$ cat src/rtl/risc_seq_pkg.sv
// Shared types and encodings for the KGP-RISC control sequencer:
// FSM states, instruction classes, opcodes, branch conditions and mux selects.
package risc_seq_pkg;

   typedef enum logic [2:0] {
      S_IDLE, S_FETCH, S_DECODE, S_EXEC, S_MEM, S_WB, S_HALT
   } state_t;

   typedef enum logic [2:0] {
      C_NOP, C_RTYPE, C_ALUI, C_LOAD, C_STORE, C_JUMP, C_BRANCH, C_CALL
   } iclass_t;

   localparam logic [5:0] OP_RTYPE  = 6'h00;
   localparam logic [5:0] OP_LOAD   = 6'h02;
   localparam logic [5:0] OP_STORE  = 6'h03;
   localparam logic [5:0] OP_JUMP   = 6'h04;
   localparam logic [5:0] OP_BRANCH = 6'h05;
   localparam logic [5:0] OP_CALL   = 6'h06;
   localparam logic [5:0] OP_HALT   = 6'h3F;

   localparam logic [5:0] BC_BZ   = 6'd0;
   localparam logic [5:0] BC_BNZ  = 6'd1;
   localparam logic [5:0] BC_BLTZ = 6'd2;
   localparam logic [5:0] BC_BGEZ = 6'd3;
   localparam logic [5:0] BC_BCY  = 6'd4;
   localparam logic [5:0] BC_BNCY = 6'd5;

   localparam logic [2:0] ALU_ADD   = 3'd0;
   localparam logic [1:0] SRC_RT    = 2'd0;
   localparam logic [1:0] SRC_IMM   = 2'd1;
   localparam logic [1:0] SRC_SHAMT = 2'd2;
   localparam logic [1:0] M2R_ALU   = 2'd0;
   localparam logic [1:0] M2R_MEM   = 2'd1;
   localparam logic [1:0] M2R_NPC   = 2'd2;
   localparam logic [1:0] RD_RS     = 2'd0;
   localparam logic [1:0] RD_RT     = 2'd1;
   localparam logic [1:0] RD_R31    = 2'd2;

   // Halt is not a class; DECODE tests for it before classifying.
   function automatic iclass_t classify(input logic [5:0] op);
      iclass_t c;
      c = C_NOP;
      if (op[5:3] == 3'b001) begin
         c = C_ALUI;
      end else begin
         case (op)
            OP_RTYPE:  c = C_RTYPE;
            OP_LOAD:   c = C_LOAD;
            OP_STORE:  c = C_STORE;
            OP_JUMP:   c = C_JUMP;
            OP_BRANCH: c = C_BRANCH;
            OP_CALL:   c = C_CALL;
            default:   c = C_NOP;
         endcase
      end
      return c;
   endfunction

endpackage

$ cat src/rtl/risc_seq_ctrl_branch_eval.sv
// Combinational branch resolution: condition from ALU flags, PC-relative
// branch target and pseudo-direct jump/call target.
module risc_branch_eval
   import risc_seq_pkg::*;
#(
   parameter logic [31:0] PC_STEP = 32'd4
) (
   input  logic [5:0]  i_funccode,
   input  logic        i_zero,
   input  logic        i_sign,
   input  logic        i_carry,
   input  logic [31:0] i_pc,
   input  logic [15:0] i_offset,
   input  logic [25:0] i_pda,
   output logic        o_taken,
   output logic [31:0] o_br_target,
   output logic [31:0] o_jmp_target
);

   logic [31:0] w_br_off;

   always_comb begin
      o_taken = 1'b0;
      case (i_funccode)
         BC_BZ:   o_taken = i_zero;
         BC_BNZ:  o_taken = ~i_zero;
         BC_BLTZ: o_taken = i_sign;
         BC_BGEZ: o_taken = ~i_sign;
         BC_BCY:  o_taken = i_carry;
         BC_BNCY: o_taken = ~i_carry;
         default: o_taken = 1'b0;
      endcase
   end

   assign w_br_off     = {{14{i_offset[15]}}, i_offset, 2'b00};
   assign o_br_target  = i_pc + PC_STEP + w_br_off;
   assign o_jmp_target = {i_pc[31:28], i_pda, 2'b00};

endmodule

$ cat src/rtl/risc_seq_ctrl.sv
// Multi-cycle KGP-RISC control sequencer: owns PC, memory handshakes and control strobes.
// Optional RISC_SEQ_PERF_EN adds busy-cycle and retired-instruction counters.
module risc_seq_ctrl
   import risc_seq_pkg::*;
#(
   parameter logic [31:0] RESET_PC = 32'h0000_0000,
   parameter logic [31:0] PC_STEP  = 32'd4
) (
   input  logic        i_clk,
   input  logic        i_rst,
   input  logic        i_start,
   input  logic [5:0]  i_opcode,
   input  logic [5:0]  i_funccode,
   input  logic [15:0] i_offset,
   input  logic [25:0] i_pda,
   input  logic        i_zero,
   input  logic        i_sign,
   input  logic        i_carry,
   output logic        o_imem_req,
   input  logic        i_imem_ack,
   output logic        o_ir_load,
   output logic        o_dmem_req,
   input  logic        i_dmem_ack,
   output logic [31:0] o_pc,
   output logic [1:0]  o_reg_dest,
   output logic        o_reg_write,
   output logic [2:0]  o_ALUop,
   output logic [1:0]  o_ALUsource,
   output logic        o_mem_write,
   output logic [1:0]  o_mem_to_reg,
   output logic [2:0]  o_branch,
`ifdef RISC_SEQ_PERF_EN
   output logic [31:0] o_cycle_cnt,
   output logic [31:0] o_retired_cnt,
`endif
   output logic        o_busy,
   output logic        o_halted
);

   state_t      r_state;
   iclass_t     r_cls;
   logic [31:0] r_pc;
   logic        r_imem_req, r_dmem_req, r_reg_write;
   logic [1:0]  r_reg_dest, r_alu_src, r_mem_to_reg;
   logic [2:0]  r_alu_op, r_branch;

   logic        w_taken;
   logic [31:0] w_br_target, w_jmp_target, w_pc_next;
   logic        w_mem_done;

   assign w_pc_next  = r_pc + PC_STEP;
   assign w_mem_done = (r_state == S_MEM) && i_dmem_ack;

   risc_branch_eval #(.PC_STEP(PC_STEP)) u_branch_eval (
      .i_funccode   (i_funccode),
      .i_zero       (i_zero),
      .i_sign       (i_sign),
      .i_carry      (i_carry),
      .i_pc         (r_pc),
      .i_offset     (i_offset),
      .i_pda        (i_pda),
      .o_taken      (w_taken),
      .o_br_target  (w_br_target),
      .o_jmp_target (w_jmp_target)
   );

   // Outputs are registered on entry to the state that owns them; ALU
   // controls stay up through MEM/WB so the result path is stable at write.
   always_ff @(posedge i_clk or posedge i_rst) begin
      if (i_rst) begin
         r_state      <= S_IDLE;
         r_cls        <= C_NOP;
         r_pc         <= RESET_PC;
         r_imem_req   <= 1'b0;
         r_dmem_req   <= 1'b0;
         r_reg_write  <= 1'b0;
         r_reg_dest   <= RD_RS;
         r_alu_src    <= SRC_RT;
         r_mem_to_reg <= M2R_ALU;
         r_alu_op     <= 3'd0;
         r_branch     <= 3'd0;
      end else begin
         r_reg_write <= 1'b0;
         r_branch    <= 3'd0;
         case (r_state)
            S_IDLE: begin
               if (i_start) begin
                  r_state    <= S_FETCH;
                  r_imem_req <= 1'b1;
               end
            end
            S_FETCH: begin
               if (i_imem_ack) begin
                  r_state    <= S_DECODE;
                  r_imem_req <= 1'b0;
               end
            end
            S_DECODE: begin
               if (i_opcode == OP_HALT) begin
                  r_state <= S_HALT;
               end else begin
                  r_state <= S_EXEC;
                  r_cls   <= classify(i_opcode);
                  case (classify(i_opcode))
                     C_RTYPE: begin
                        r_alu_op  <= i_funccode[2:0];
                        r_alu_src <= i_funccode[3] ? SRC_SHAMT : SRC_RT;
                     end
                     C_ALUI: begin
                        r_alu_op  <= i_opcode[2:0];
                        r_alu_src <= SRC_IMM;
                     end
                     C_LOAD, C_STORE: begin
                        r_alu_op  <= ALU_ADD;
                        r_alu_src <= SRC_IMM;
                     end
                     C_BRANCH: r_branch <= i_funccode[2:0] + 3'd1;
                     default: ;
                  endcase
               end
            end
            S_EXEC: begin
               case (r_cls)
                  C_RTYPE, C_ALUI: begin
                     r_state      <= S_WB;
                     r_reg_write  <= 1'b1;
                     r_reg_dest   <= RD_RS;
                     r_mem_to_reg <= M2R_ALU;
                  end
                  C_LOAD, C_STORE: begin
                     r_state    <= S_MEM;
                     r_dmem_req <= 1'b1;
                  end
                  C_CALL: begin
                     r_state      <= S_WB;
                     r_reg_write  <= 1'b1;
                     r_reg_dest   <= RD_R31;
                     r_mem_to_reg <= M2R_NPC;
                  end
                  default: begin
                     r_state    <= S_FETCH;
                     r_imem_req <= 1'b1;
                     r_alu_op   <= 3'd0;
                     r_alu_src  <= SRC_RT;
                     if (r_cls == C_JUMP)
                        r_pc <= w_jmp_target;
                     else if (r_cls == C_BRANCH && w_taken)
                        r_pc <= w_br_target;
                     else
                        r_pc <= w_pc_next;
                  end
               endcase
            end
            S_MEM: begin
               if (i_dmem_ack) begin
                  r_dmem_req <= 1'b0;
                  if (r_cls == C_STORE) begin
                     r_state    <= S_FETCH;
                     r_imem_req <= 1'b1;
                     r_pc       <= w_pc_next;
                     r_alu_op   <= 3'd0;
                     r_alu_src  <= SRC_RT;
                  end else begin
                     r_state      <= S_WB;
                     r_reg_write  <= 1'b1;
                     r_reg_dest   <= RD_RT;
                     r_mem_to_reg <= M2R_MEM;
                  end
               end
            end
            S_WB: begin
               r_state      <= S_FETCH;
               r_imem_req   <= 1'b1;
               r_pc         <= (r_cls == C_CALL) ? w_jmp_target : w_pc_next;
               r_alu_op     <= 3'd0;
               r_alu_src    <= SRC_RT;
               r_reg_dest   <= RD_RS;
               r_mem_to_reg <= M2R_ALU;
            end
            S_HALT: ;
            default: r_state <= S_IDLE;
         endcase
      end
   end

   // The datapath latches IR and store data in the ack cycle itself.
   assign o_ir_load    = (r_state == S_FETCH) && i_imem_ack;
   assign o_mem_write  = w_mem_done && (r_cls == C_STORE);
   assign o_imem_req   = r_imem_req;
   assign o_dmem_req   = r_dmem_req;
   assign o_pc         = r_pc;
   assign o_reg_dest   = r_reg_dest;
   assign o_reg_write  = r_reg_write;
   assign o_ALUop      = r_alu_op;
   assign o_ALUsource  = r_alu_src;
   assign o_mem_to_reg = r_mem_to_reg;
   assign o_branch     = r_branch;
   assign o_busy       = (r_state != S_IDLE) && (r_state != S_HALT);
   assign o_halted     = (r_state == S_HALT);

`ifdef RISC_SEQ_PERF_EN
   logic        w_retire;
   logic [31:0] r_cycle_cnt, r_retired_cnt;

   assign w_retire = (r_state == S_WB) || o_mem_write ||
                     ((r_state == S_EXEC) &&
                      (r_cls == C_JUMP || r_cls == C_BRANCH || r_cls == C_NOP));

   always_ff @(posedge i_clk or posedge i_rst) begin
      if (i_rst) begin
         r_cycle_cnt   <= 32'd0;
         r_retired_cnt <= 32'd0;
      end else begin
         if (o_busy)
            r_cycle_cnt <= r_cycle_cnt + 32'd1;
         if (w_retire)
            r_retired_cnt <= r_retired_cnt + 32'd1;
      end
   end

   assign o_cycle_cnt   = r_cycle_cnt;
   assign o_retired_cnt = r_retired_cnt;
`endif

endmodule

$ cat config.mk
export PLATFORM = asap7
export DESIGN_NAME = risc_seq_ctrl
export DESIGN_NICKNAME = d
export VERILOG_FILES = /design/src/rtl/risc_seq_pkg.sv /design/src/rtl/risc_seq_ctrl_branch_eval.sv /design/src/rtl/risc_seq_ctrl.sv
export SDC_FILE = /design/constraint.sdc
export NUM_CORES = 1
export LEC_CHECK = 0
export BUFFER_PORTS_ARGS = -buffer_cell BUFx4_ASAP7_75t_R
export CAP_MARGIN = 40
export CORE_MARGIN = 2
export CORE_UTILIZATION = 50
export CORNER = WC
export DETAILED_ROUTE_END_ITERATION = 6
export GPL_TIMING_DRIVEN = 0
export PLACE_DENSITY = 0.72
export SLEW_MARGIN = 20
export SYNTH_ARGS = -nofsm -noshare
export SYNTH_HDL_FRONTEND = slang
export SYNTH_SLANG_ARGS = --single-unit
$ cat constraint.sdc
# times in ps, capacitances in fF
create_clock -name i_clk -period 1120 [get_ports i_clk]
set_clock_uncertainty 15 [all_clocks]
set_input_delay 0 -clock i_clk [delete_from_list [all_inputs] [get_ports i_clk]]
set_output_delay 0 -clock i_clk [all_outputs]
set_load 0.5 [all_outputs]
==> load_flow_metrics.sql, run 1 <==
INSERT INTO impl_metrics (metric_group, metric, value, unit) VALUES
('finish', 'final_layout_size_suffix_gt1_frac', '0.419', ''),
('timing', 'finalMaxSlewViolations', '0', ''),
('timing', 'rsz0062_at_grt', 'no', ''),
('timing', 'final_report_hold_violation_count', '0', ''),
('logic_synthesis', 'yosys_register_bits', '49', ''),
('drt', 'wire_per_inst', '2.46', 'um'),
('logic_synthesis', 'synth.lib_cells_used.distinct', '48', ''),
('worst_setup_path', 'critPathRequiredTime', '1173', 'ps'),
('floorplanning', 'floorplan.rows', '54', ''),
('worst_setup_path', 'worst_path_largest_cell_delay', '112', 'ps'),
('timing', 'achievable-frequency', '1130', 'MHz'),
('logic_synthesis', 'synthDominantCellAreaShare', '0.167', ''),
('clock_tree', 'cts-buffers-inserted', '5', ''),
('logic_synthesis', 'avgSynthCellArea', '0.118', 'sq um'),
('worst_setup_path', 'critPathMaxFanout', '10', ''),
('global_routing', 'grt_pass1_vias', '9238', ''),
('timing', 'hold_ws', '5.38', 'ps'),
('global_routing', 'global_route_total_overflow', '0', ''),
('worst_setup_path', 'critical_path.cell_chain', 'BUFx2 > XNOR2x2 > FAx1 > FAx1 > OR2x2 > AO32x1 > AO21x1 > AO21x1 > AO211x2 > NAND3x2 > AND4x1 > AO21x1 > OR4x1 > AND4x1', ''),
('logic_synthesis', 'syn_area', '112', 'sq um'),
('global_routing', 'wire_length_of_the_first_global_routing_pass', '4880', 'um'),
('clock_tree', 'worstSkewPairLatency', '94', 'ps'),
('outcome', 'run_status', 'finished clean', ''),
('power_and_ir_drop', 'pwr-share-comb', '0.819', ''),
('power_and_ir_drop', 'p_switching', '0.267', 'mW'),
('clock_tree', 'tritoncts', 'built', ''),
('timing', 'timing.max_slew.rel_slack', '0.606', ''),
('logic_synthesis', 'ys_top_cells_by_count', 'INVx1, AO21x1, BUFx2', ''),
('placed_design', 'gp_congestion', '0.597', ''),
('worst_setup_path', 'critical-path-top-cell-by-count', 'AO21x1', ''),
('floorplanning', 'floorplan.io_pins', '113', ''),
('clock_tree', 'post_cts.repair.setup_buffers', '0', ''),
('logic_synthesis', 'postSynth.asyncResetShare', '1.00', ''),
('clock_tree', 'clock_tree.htree_level_count', '2', ''),
('drt', 'drcViolationCount', '0', ''),
('power_and_ir_drop', 'seq_power_share', '0.135', ''),
('worst_setup_path', 'crit_arrival', '939', 'ps'),
('power_and_ir_drop', 'intPower', '0.295', 'mW'),
('logic_synthesis', 'synth_area_leaders', 'DFFASRHQNx1, XNOR2x2, AO21x1', ''),
('worst_setup_path', 'cp_launch_type', 'register', ''),
('drt', 'postRouteWirelength', '3200', 'um'),
('floorplanning', 'fp.dieArea', '359', 'sq um'),
('worst_setup_path', 'critPathKind', 'register to register', ''),
('clock_tree', 'clockBufferDepth', '2', ''),
('drt', 'num_vias', '10492', ''),
('placed_design', 'port-buffer-count', '107', ''),
('logic_synthesis', 'synth_most_common_cell', 'INVx1', ''),
('placed_design', 'place.detailed.hpwl', '2480', 'um'),
('logic_synthesis', 'synth-main-ff-cell', 'DFFASRHQNx1', ''),
('drt', 'first_iter_violations', '361', ''),
('floorplanning', 'chipHeight', '18.9', 'um'),
('clock_tree', 'hold_buffers', '79', ''),
('flow_run', 'drv_cap', '0', ''),
('logic_synthesis', 'synthCells', '948', ''),
('logic_synthesis', 'ys_warn_count', '1', ''),
('clock_tree', 'cts.sinks', '49', ''),
('logic_synthesis', 'yosys.area.top_type', 'DFFASRHQNx1', ''),
('drt', 'drt_pre_antenna_iters', '4', ''),
('worst_setup_path', 'cp_endpoint_kind', 'register', ''),
('drt', 'routed_via_density', '8.06', ''),
('min_path', 'holdCritPathClass', 'primary input to register', ''),
('timing', 'setup_tns', '0', 'ps'),
('floorplanning', 'core_area', '217', 'sq um'),
('clock_tree', 'cts_root_buf', 'BUFx4', ''),
('worst_setup_path', 'slowest_stage', 'DFFASRHQNx1', ''),
('power_and_ir_drop', 'switching_share', '0.474', ''),
('power_and_ir_drop', 'max-vdd-ir-drop', '1310', 'uV'),
('timing', 'setup_viol', '0', ''),
('finish', 'antenna_cells', '0', ''),
('power_and_ir_drop', 'cellLeakagePower', '1470', 'nW'),
('timing', 'timing.final.crit_share', '0.791', '');
## cells in the final DEF, fill, tap and decap left out, drive strengths merged, types with 27 or more instances in the layout
cell       count
XNOR2         60
DFFASRHQN     49
AO21          87
AOI21         27
OA21          38
BUF          266
NAND2         56
INV           96
AND3          55
OR4           31
AND2          44
NOR2          33
TIEHI         49
OR3           59
## power groups by stage
| stage | Sequential, mW | Clock [mW] | Combinational [mW] |
|---|---|---|---|
| 2_1_floorplan | 0.0754 | 0 | 0.367 |
| 3_3_place_gp | 0.0773 | 0 | 0.447 |
| 3_5_place_dp | 0.0774 | 0 | 0.450 |
| 4_1_cts | 0.0760 | 0.0260 | 0.458 |
| 5_1_grt | 0.0774 | 0.0275 | 0.481 |
| 6_report | 0.0761 | 0.0258 | 0.462 |
## layer usage
metal,GRT usage,vias to the layer above,routed length (um)
M5,0.0188,0,78
M1,-,3883,-
M7,0,-,0
M3,0.204,814,1520
M2,0.246,5719,1170
M4,0.0308,76,441
M6,0,0,0
## through the flow
step / utilization / power [mW] / instances / setup WS, ps / instance area, sq um
final: 0.625 / 0.564 / 1302 / 234 / 135
after global routing: 0.625 / 0.586 / 1302 / 206 / 135
after CTS: 0.625 / 0.560 / 1301 / 236 / 135
after detailed placement: 0.592 / 0.527 / 1214 / 238 / 128
after global placement: 0.590 / 0.524 / 1212 / 247 / 128
after floorplan: - / 0.443 / 997 / 295 / 114
## cell type report
cell class | instances | area (sq um)
plain buffers | 72 | 5.69
clock buffers | 5 | 0.510
fillers | 1253 | 81.1
repair buffers | 189 | 17.2
clock inverters | 3 | 0.773
flip-flops and latches | 49 | 18.6
well taps | 108 | 3.15
tie cells | 51 | 2.23
multi-input cells | 730 | 83.0
inverters | 95 | 4.18
## cells by family (layout without fill, tap and decap cells)
family                   after synthesis  after routing  synth area share
buffers and inverters                167            364            0.0882
AND/OR/NAND/NOR                      360            360             0.308
adder cells (fa/ha/maj)                4              4           0.00601
AO/OA/AOI/OAI                        298            298             0.332
flip-flops                            49             49             0.167
XOR/XNOR                              68             68            0.0983
other                                  2             51          0.000784
## worst paths after layout
kind                          startpoint          to  cells after the start  slack (ps)
max in group asynchronous          i_rst     o_pc[9]                      6        1019
max                              o_pc[2]    o_pc[27]                     14         234
min                        i_funccode[2]  o_ALUop[2]                      5           5
min in group asynchronous          i_rst     o_pc[4]                      6          11
min reg2reg                   o_imem_req  o_imem_req                      1          69
max reg2reg                      o_pc[2]    o_pc[27]                     14         234
## worst max-delay path: cells and delay by family, from the launching register on
family                     cells  cell delay [ps]
AOI/OAI and AO/OA              5              227
xor gates and xnor gates       1               71
adders and majority gates      2              139
buffers and inverters          1               67
DFF                            1              112
and+or+nand+nor                5              227
Power figures use the tool's default switching activity.
==> run 2, diff against run 1 <==
- ABC_AREA: default -> 1
- PLACE_DENSITY: 0.72 -> 0.75
- clock period: 1120 -> 770 ps (I/O delays scaled with it)
==> load_flow_metrics.sql, run 2 <==
INSERT INTO impl_metrics (metric_group, metric, value, unit) VALUES
('logic_synthesis', 'yosys.area_share.adder', '0.00661', ''),
('logic_synthesis', 'synthCells', '937', ''),
('worst_setup_path', 'critPathRequiredTime', '817', 'ps'),
('drt', 'drcViolationCount', '0', ''),
('finish', 'final_layout_size_suffix_gt1_frac', '0.346', ''),
('finish', 'syn_to_final_growth', '26.1', '%'),
('global_routing', 'grt_pass1_vias', '8248', ''),
('worst_setup_path', 'critical_path.cell_chain', 'NOR2x2 > NAND2x2 > NOR2x2 > NAND2x2 > NOR2x2 > NAND2x1 > NAND2x1 > NAND2x1 > INVx1 > NAND2x1 > AOI21x1 > NAND2x1 > NOR2x1 > NAND2x1 > AND3x1 > OAI21x1 > AOI21x1', ''),
('timing', 'timing_worst_slew_pin_value', '156', 'ps'),
('timing', 'timing.final.crit_share', '0.973', ''),
('logic_synthesis', 'synth_xor_xnor_area_share', '0.0586', ''),
('logic_synthesis', 'synth.yosys.seq_area_share', '0.183', ''),
('finish', 'antenna_cells', '0', ''),
('drt', 'first_iter_violations', '162', ''),
('timing', 'achievable-frequency', '1330', 'MHz'),
('placed_design', 'place.detailed.hpwl', '2190', 'um'),
('drt', 'postRouteWirelength', '2710', 'um'),
('finish', 'nFillCells', '1143', ''),
('worst_setup_path', 'critical-path-top-cell-by-count', 'NAND2x1', ''),
('worst_setup_path', 'slowest_stage', 'DFFASRHQNx1', ''),
('floorplanning', 'floorplan.io_pins', '113', ''),
('min_path', 'holdCritPathClass', 'primary input to register', ''),
('worst_setup_path', 'crit_arrival', '797', 'ps'),
('floorplanning', 'die_width', '18.2', 'um'),
('clock_tree', 'worstSkewPairLatency', '90', 'ps'),
('drt', 'routed_via_density', '6.78', ''),
('global_routing', 'global_route_total_overflow', '0', ''),
('floorplanning', 'core_area', '199', 'sq um'),
('flow_run', 'drv_cap', '0', ''),
('logic_synthesis', 'ys_top_cells_by_count', 'INVx1, NOR2x1, NAND2x1', ''),
('clock_tree', 'cts-buffers-inserted', '5', ''),
('logic_synthesis', 'synth_most_common_cell', 'INVx1', ''),
('clock_tree', 'cts_root_buf', 'BUFx4', ''),
('finish', 'final_net_count', '1284', ''),
('clock_tree', 'clock_tree.htree_level_count', '2', ''),
('min_path', 'hold-path-cell-count', '4', ''),
('worst_setup_path', 'cp_launch_type', 'register', ''),
('timing', 'rsz0062_at_grt', 'yes', ''),
('placed_design', 'gp_congestion', '0.605', ''),
('logic_synthesis', 'yosys.area.top_type', 'DFFASRHQNx1', ''),
('power_and_ir_drop', 'max-vdd-ir-drop', '2410', 'uV'),
('floorplanning', 'floorplan.rows', '52', ''),
('logic_synthesis', 'yosys_register_bits', '49', ''),
('drt', 'final_antenna_net_count', '0', ''),
('logic_synthesis', 'synth.lib_cells_used.distinct', '36', ''),
('drt', 'drt_pre_antenna_iters', '4', ''),
('clock_tree', 'clockBufferDepth', '2', ''),
('power_and_ir_drop', 'power.density', '6750', 'mW/mm^2'),
('outcome', 'run_status', 'finished clean', ''),
('finish', 'final_common_cell', 'INVx1', ''),
('logic_synthesis', 'synthDominantCellAreaShare', '0.183', ''),
('logic_synthesis', 'syn_area', '102', 'sq um'),
('timing', 'final_report_hold_violation_count', '0', ''),
('logic_synthesis', 'synth-main-ff-cell', 'DFFASRHQNx1', ''),
('logic_synthesis', 'post_synth_and_or_nand_nor_area_fraction', '0.347', ''),
('timing', 'finalMaxSlewViolations', '0', ''),
('clock_tree', 'tritoncts', 'built', ''),
('global_routing', 'grt_start_max_net_pins', '24', ''),
('clock_tree', 'postCtsResizedCells', '0', ''),
('worst_setup_path', 'critPathMaxFanout', '5', ''),
('timing', 'timing.max_slew.rel_slack', '0.511', ''),
('global_routing', 'grt_usage', '0.0959', ''),
('logic_synthesis', 'dominant_combinational_cell_family_by_area_after_synthesis', 'simple AND/OR/NAND/NOR gates', ''),
('floorplanning', 'initial_core_utilization', '0.511', ''),
('placed_design', 'port-buffer-count', '109', ''),
('floorplanning', 'chipHeight', '18.2', 'um'),
('timing', 'setup_viol', '0', ''),
('drt', 'wire_per_inst', '2.04', 'um'),
('power_and_ir_drop', 'total_power', '0.863', 'mW'),
('worst_setup_path', 'logic_depth_of_the_worst_register_to_register_path', '17', ''),
('logic_synthesis', 'ys_warn_count', '1', ''),
('finish', 'largest_register_ffs', '30', ''),
('floorplanning', 'fp.dieArea', '333', 'sq um'),
('logic_synthesis', 'synth_compound_gate_area_share', '0.309', ''),
('finish', 'final-seq-area', '18.6', 'sq um'),
('logic_synthesis', 'postSynth.asyncResetShare', '1.00', ''),
('logic_synthesis', 'synth_area_leaders', 'DFFASRHQNx1, NOR2x1, NAND2x1', ''),
('worst_setup_path', 'cp_endpoint_kind', 'register', ''),
('logic_synthesis', 'avgSynthCellArea', '0.108', 'sq um'),
('worst_setup_path', 'worst_path_largest_cell_delay', '121', 'ps'),
('clock_tree', 'clkSlewWorstSetupHoldPaths', '48', 'ps'),
('drt', 'num_vias', '8985', ''),
('finish', 'mostFrequentLayoutCells', 'INVx1, BUFx2, NOR2x1', ''),
('timing', 'hold_ws', '3.69', 'ps'),
('power_and_ir_drop', 'cellLeakagePower', '1340', 'nW'),
('finish', 'area_used_by_multi_input_combinational_logic', '73.1', 'sq um'),
('clock_tree', 'cts.sinks', '49', ''),
('global_routing', 'wire_length_of_the_first_global_routing_pass', '4200', 'um'),
('worst_setup_path', 'critPathKind', 'register to register', ''),
('timing', 'minimum_period_implied_by_the_final_worst_setup_slack', '749', 'ps');
==> run 2: cell count changes after synthesis, moves of 31 or more <==
cell	delta
AO21x1	-49
AOI21x1	+45
BUFx2	-31
INVx1	+71
NAND2x1	+64
NOR2x1	+105
OAI21x1	+42
OR3x1	-46
XNOR2x2	-48
==> run 2: cell type report <==
cell class / instances / share of cell area
timing repair buffer: 227 / 0.158
tie: 51 / 0.0174
clock buffer: 7 / 0.00695
multi-input combinational: 687 / 0.571
tap: 104 / 0.0237
sequential: 49 / 0.145
clock inverter: 1 / 0.000798
buffer: 32 / 0.0188
inverter: 167 / 0.0574
==> run 2: critical path, delay by kind of cell (launching register included) <==
kind            cells  cell delay [ps]
flops               1              121
buf+inv             1               35
compound gates      3               75
simple gates       13              469
==> run 2: cells by family (layout without fill, tap and decap cells) <==
kind of cell    Yosys count  count (layout)
other cells               2              51
flops                    49              49
simple gates            377             377
xor+xnor                 37              37
compound gates          269             269
buf+inv                 199             434
fa+ha+maj                 4               4
==> run 2: final timing paths <==
kind	startpoint	to	slack [ps]
max in group asynchronous	i_rst	o_pc[28]	644
setup reg to reg	o_pc[3]	o_pc[26]	21
hold / removal	i_pda[11]	o_pc[13]	4
hold reg to reg	o_imem_req	o_imem_req	70
min in group asynchronous	i_rst	o_pc[9]	11
setup / recovery	o_pc[3]	o_pc[26]	21
==> run 2: layer usage <==
metal,routed length (um),up-vias,GRT usage
M1,-,3538,-
M2,993,4778,0.214
M3,1290,589,0.197
M4,326,80,0.0308
M5,92,0,0.0227
M6,0,0,0
M7,0,-,0
==> run 2: timing repair <==
| item | in CTS | in global routing |
|---|---|---|
| pin swaps | 1 | 5 |
| gates cloned | 0 | 0 |
| setup buffers | 5 | 11 |
| endpoints found under the hold margin | 89 | 1 |
| hold buffers | 99 | 1 |
| setup endpoints to repair | 8 | 14 |
==> run 2: where the power goes <==
part	leakage [nW]	internal (mW)	total (mW)	switching (mW)
logic	1200	0.311	0.706	0.394
registers	122	0.0943	0.118	0.0236
clock network	17.6	0.0176	0.0395	0.0218
total	1340	0.423	0.863	0.439
==> run 2: metrics by stage <==
stage / area (sq um) / utilization / std cells / worst slack [ps] / setup TNS [ps]
after detailed placement: 118 / 0.596 / 1201 / -7.55 / -15.6
final: 128 / 0.644 / 1325 / 20.6 / 0
after global placement: 118 / 0.593 / 1199 / -1.06 / -1.06
after floorplan: 104 / - / 986 / 62.9 / 0
after global routing: 128 / 0.644 / 1325 / -2.56 / -2.62
after CTS: 127 / 0.640 / 1313 / 8.77 / 0
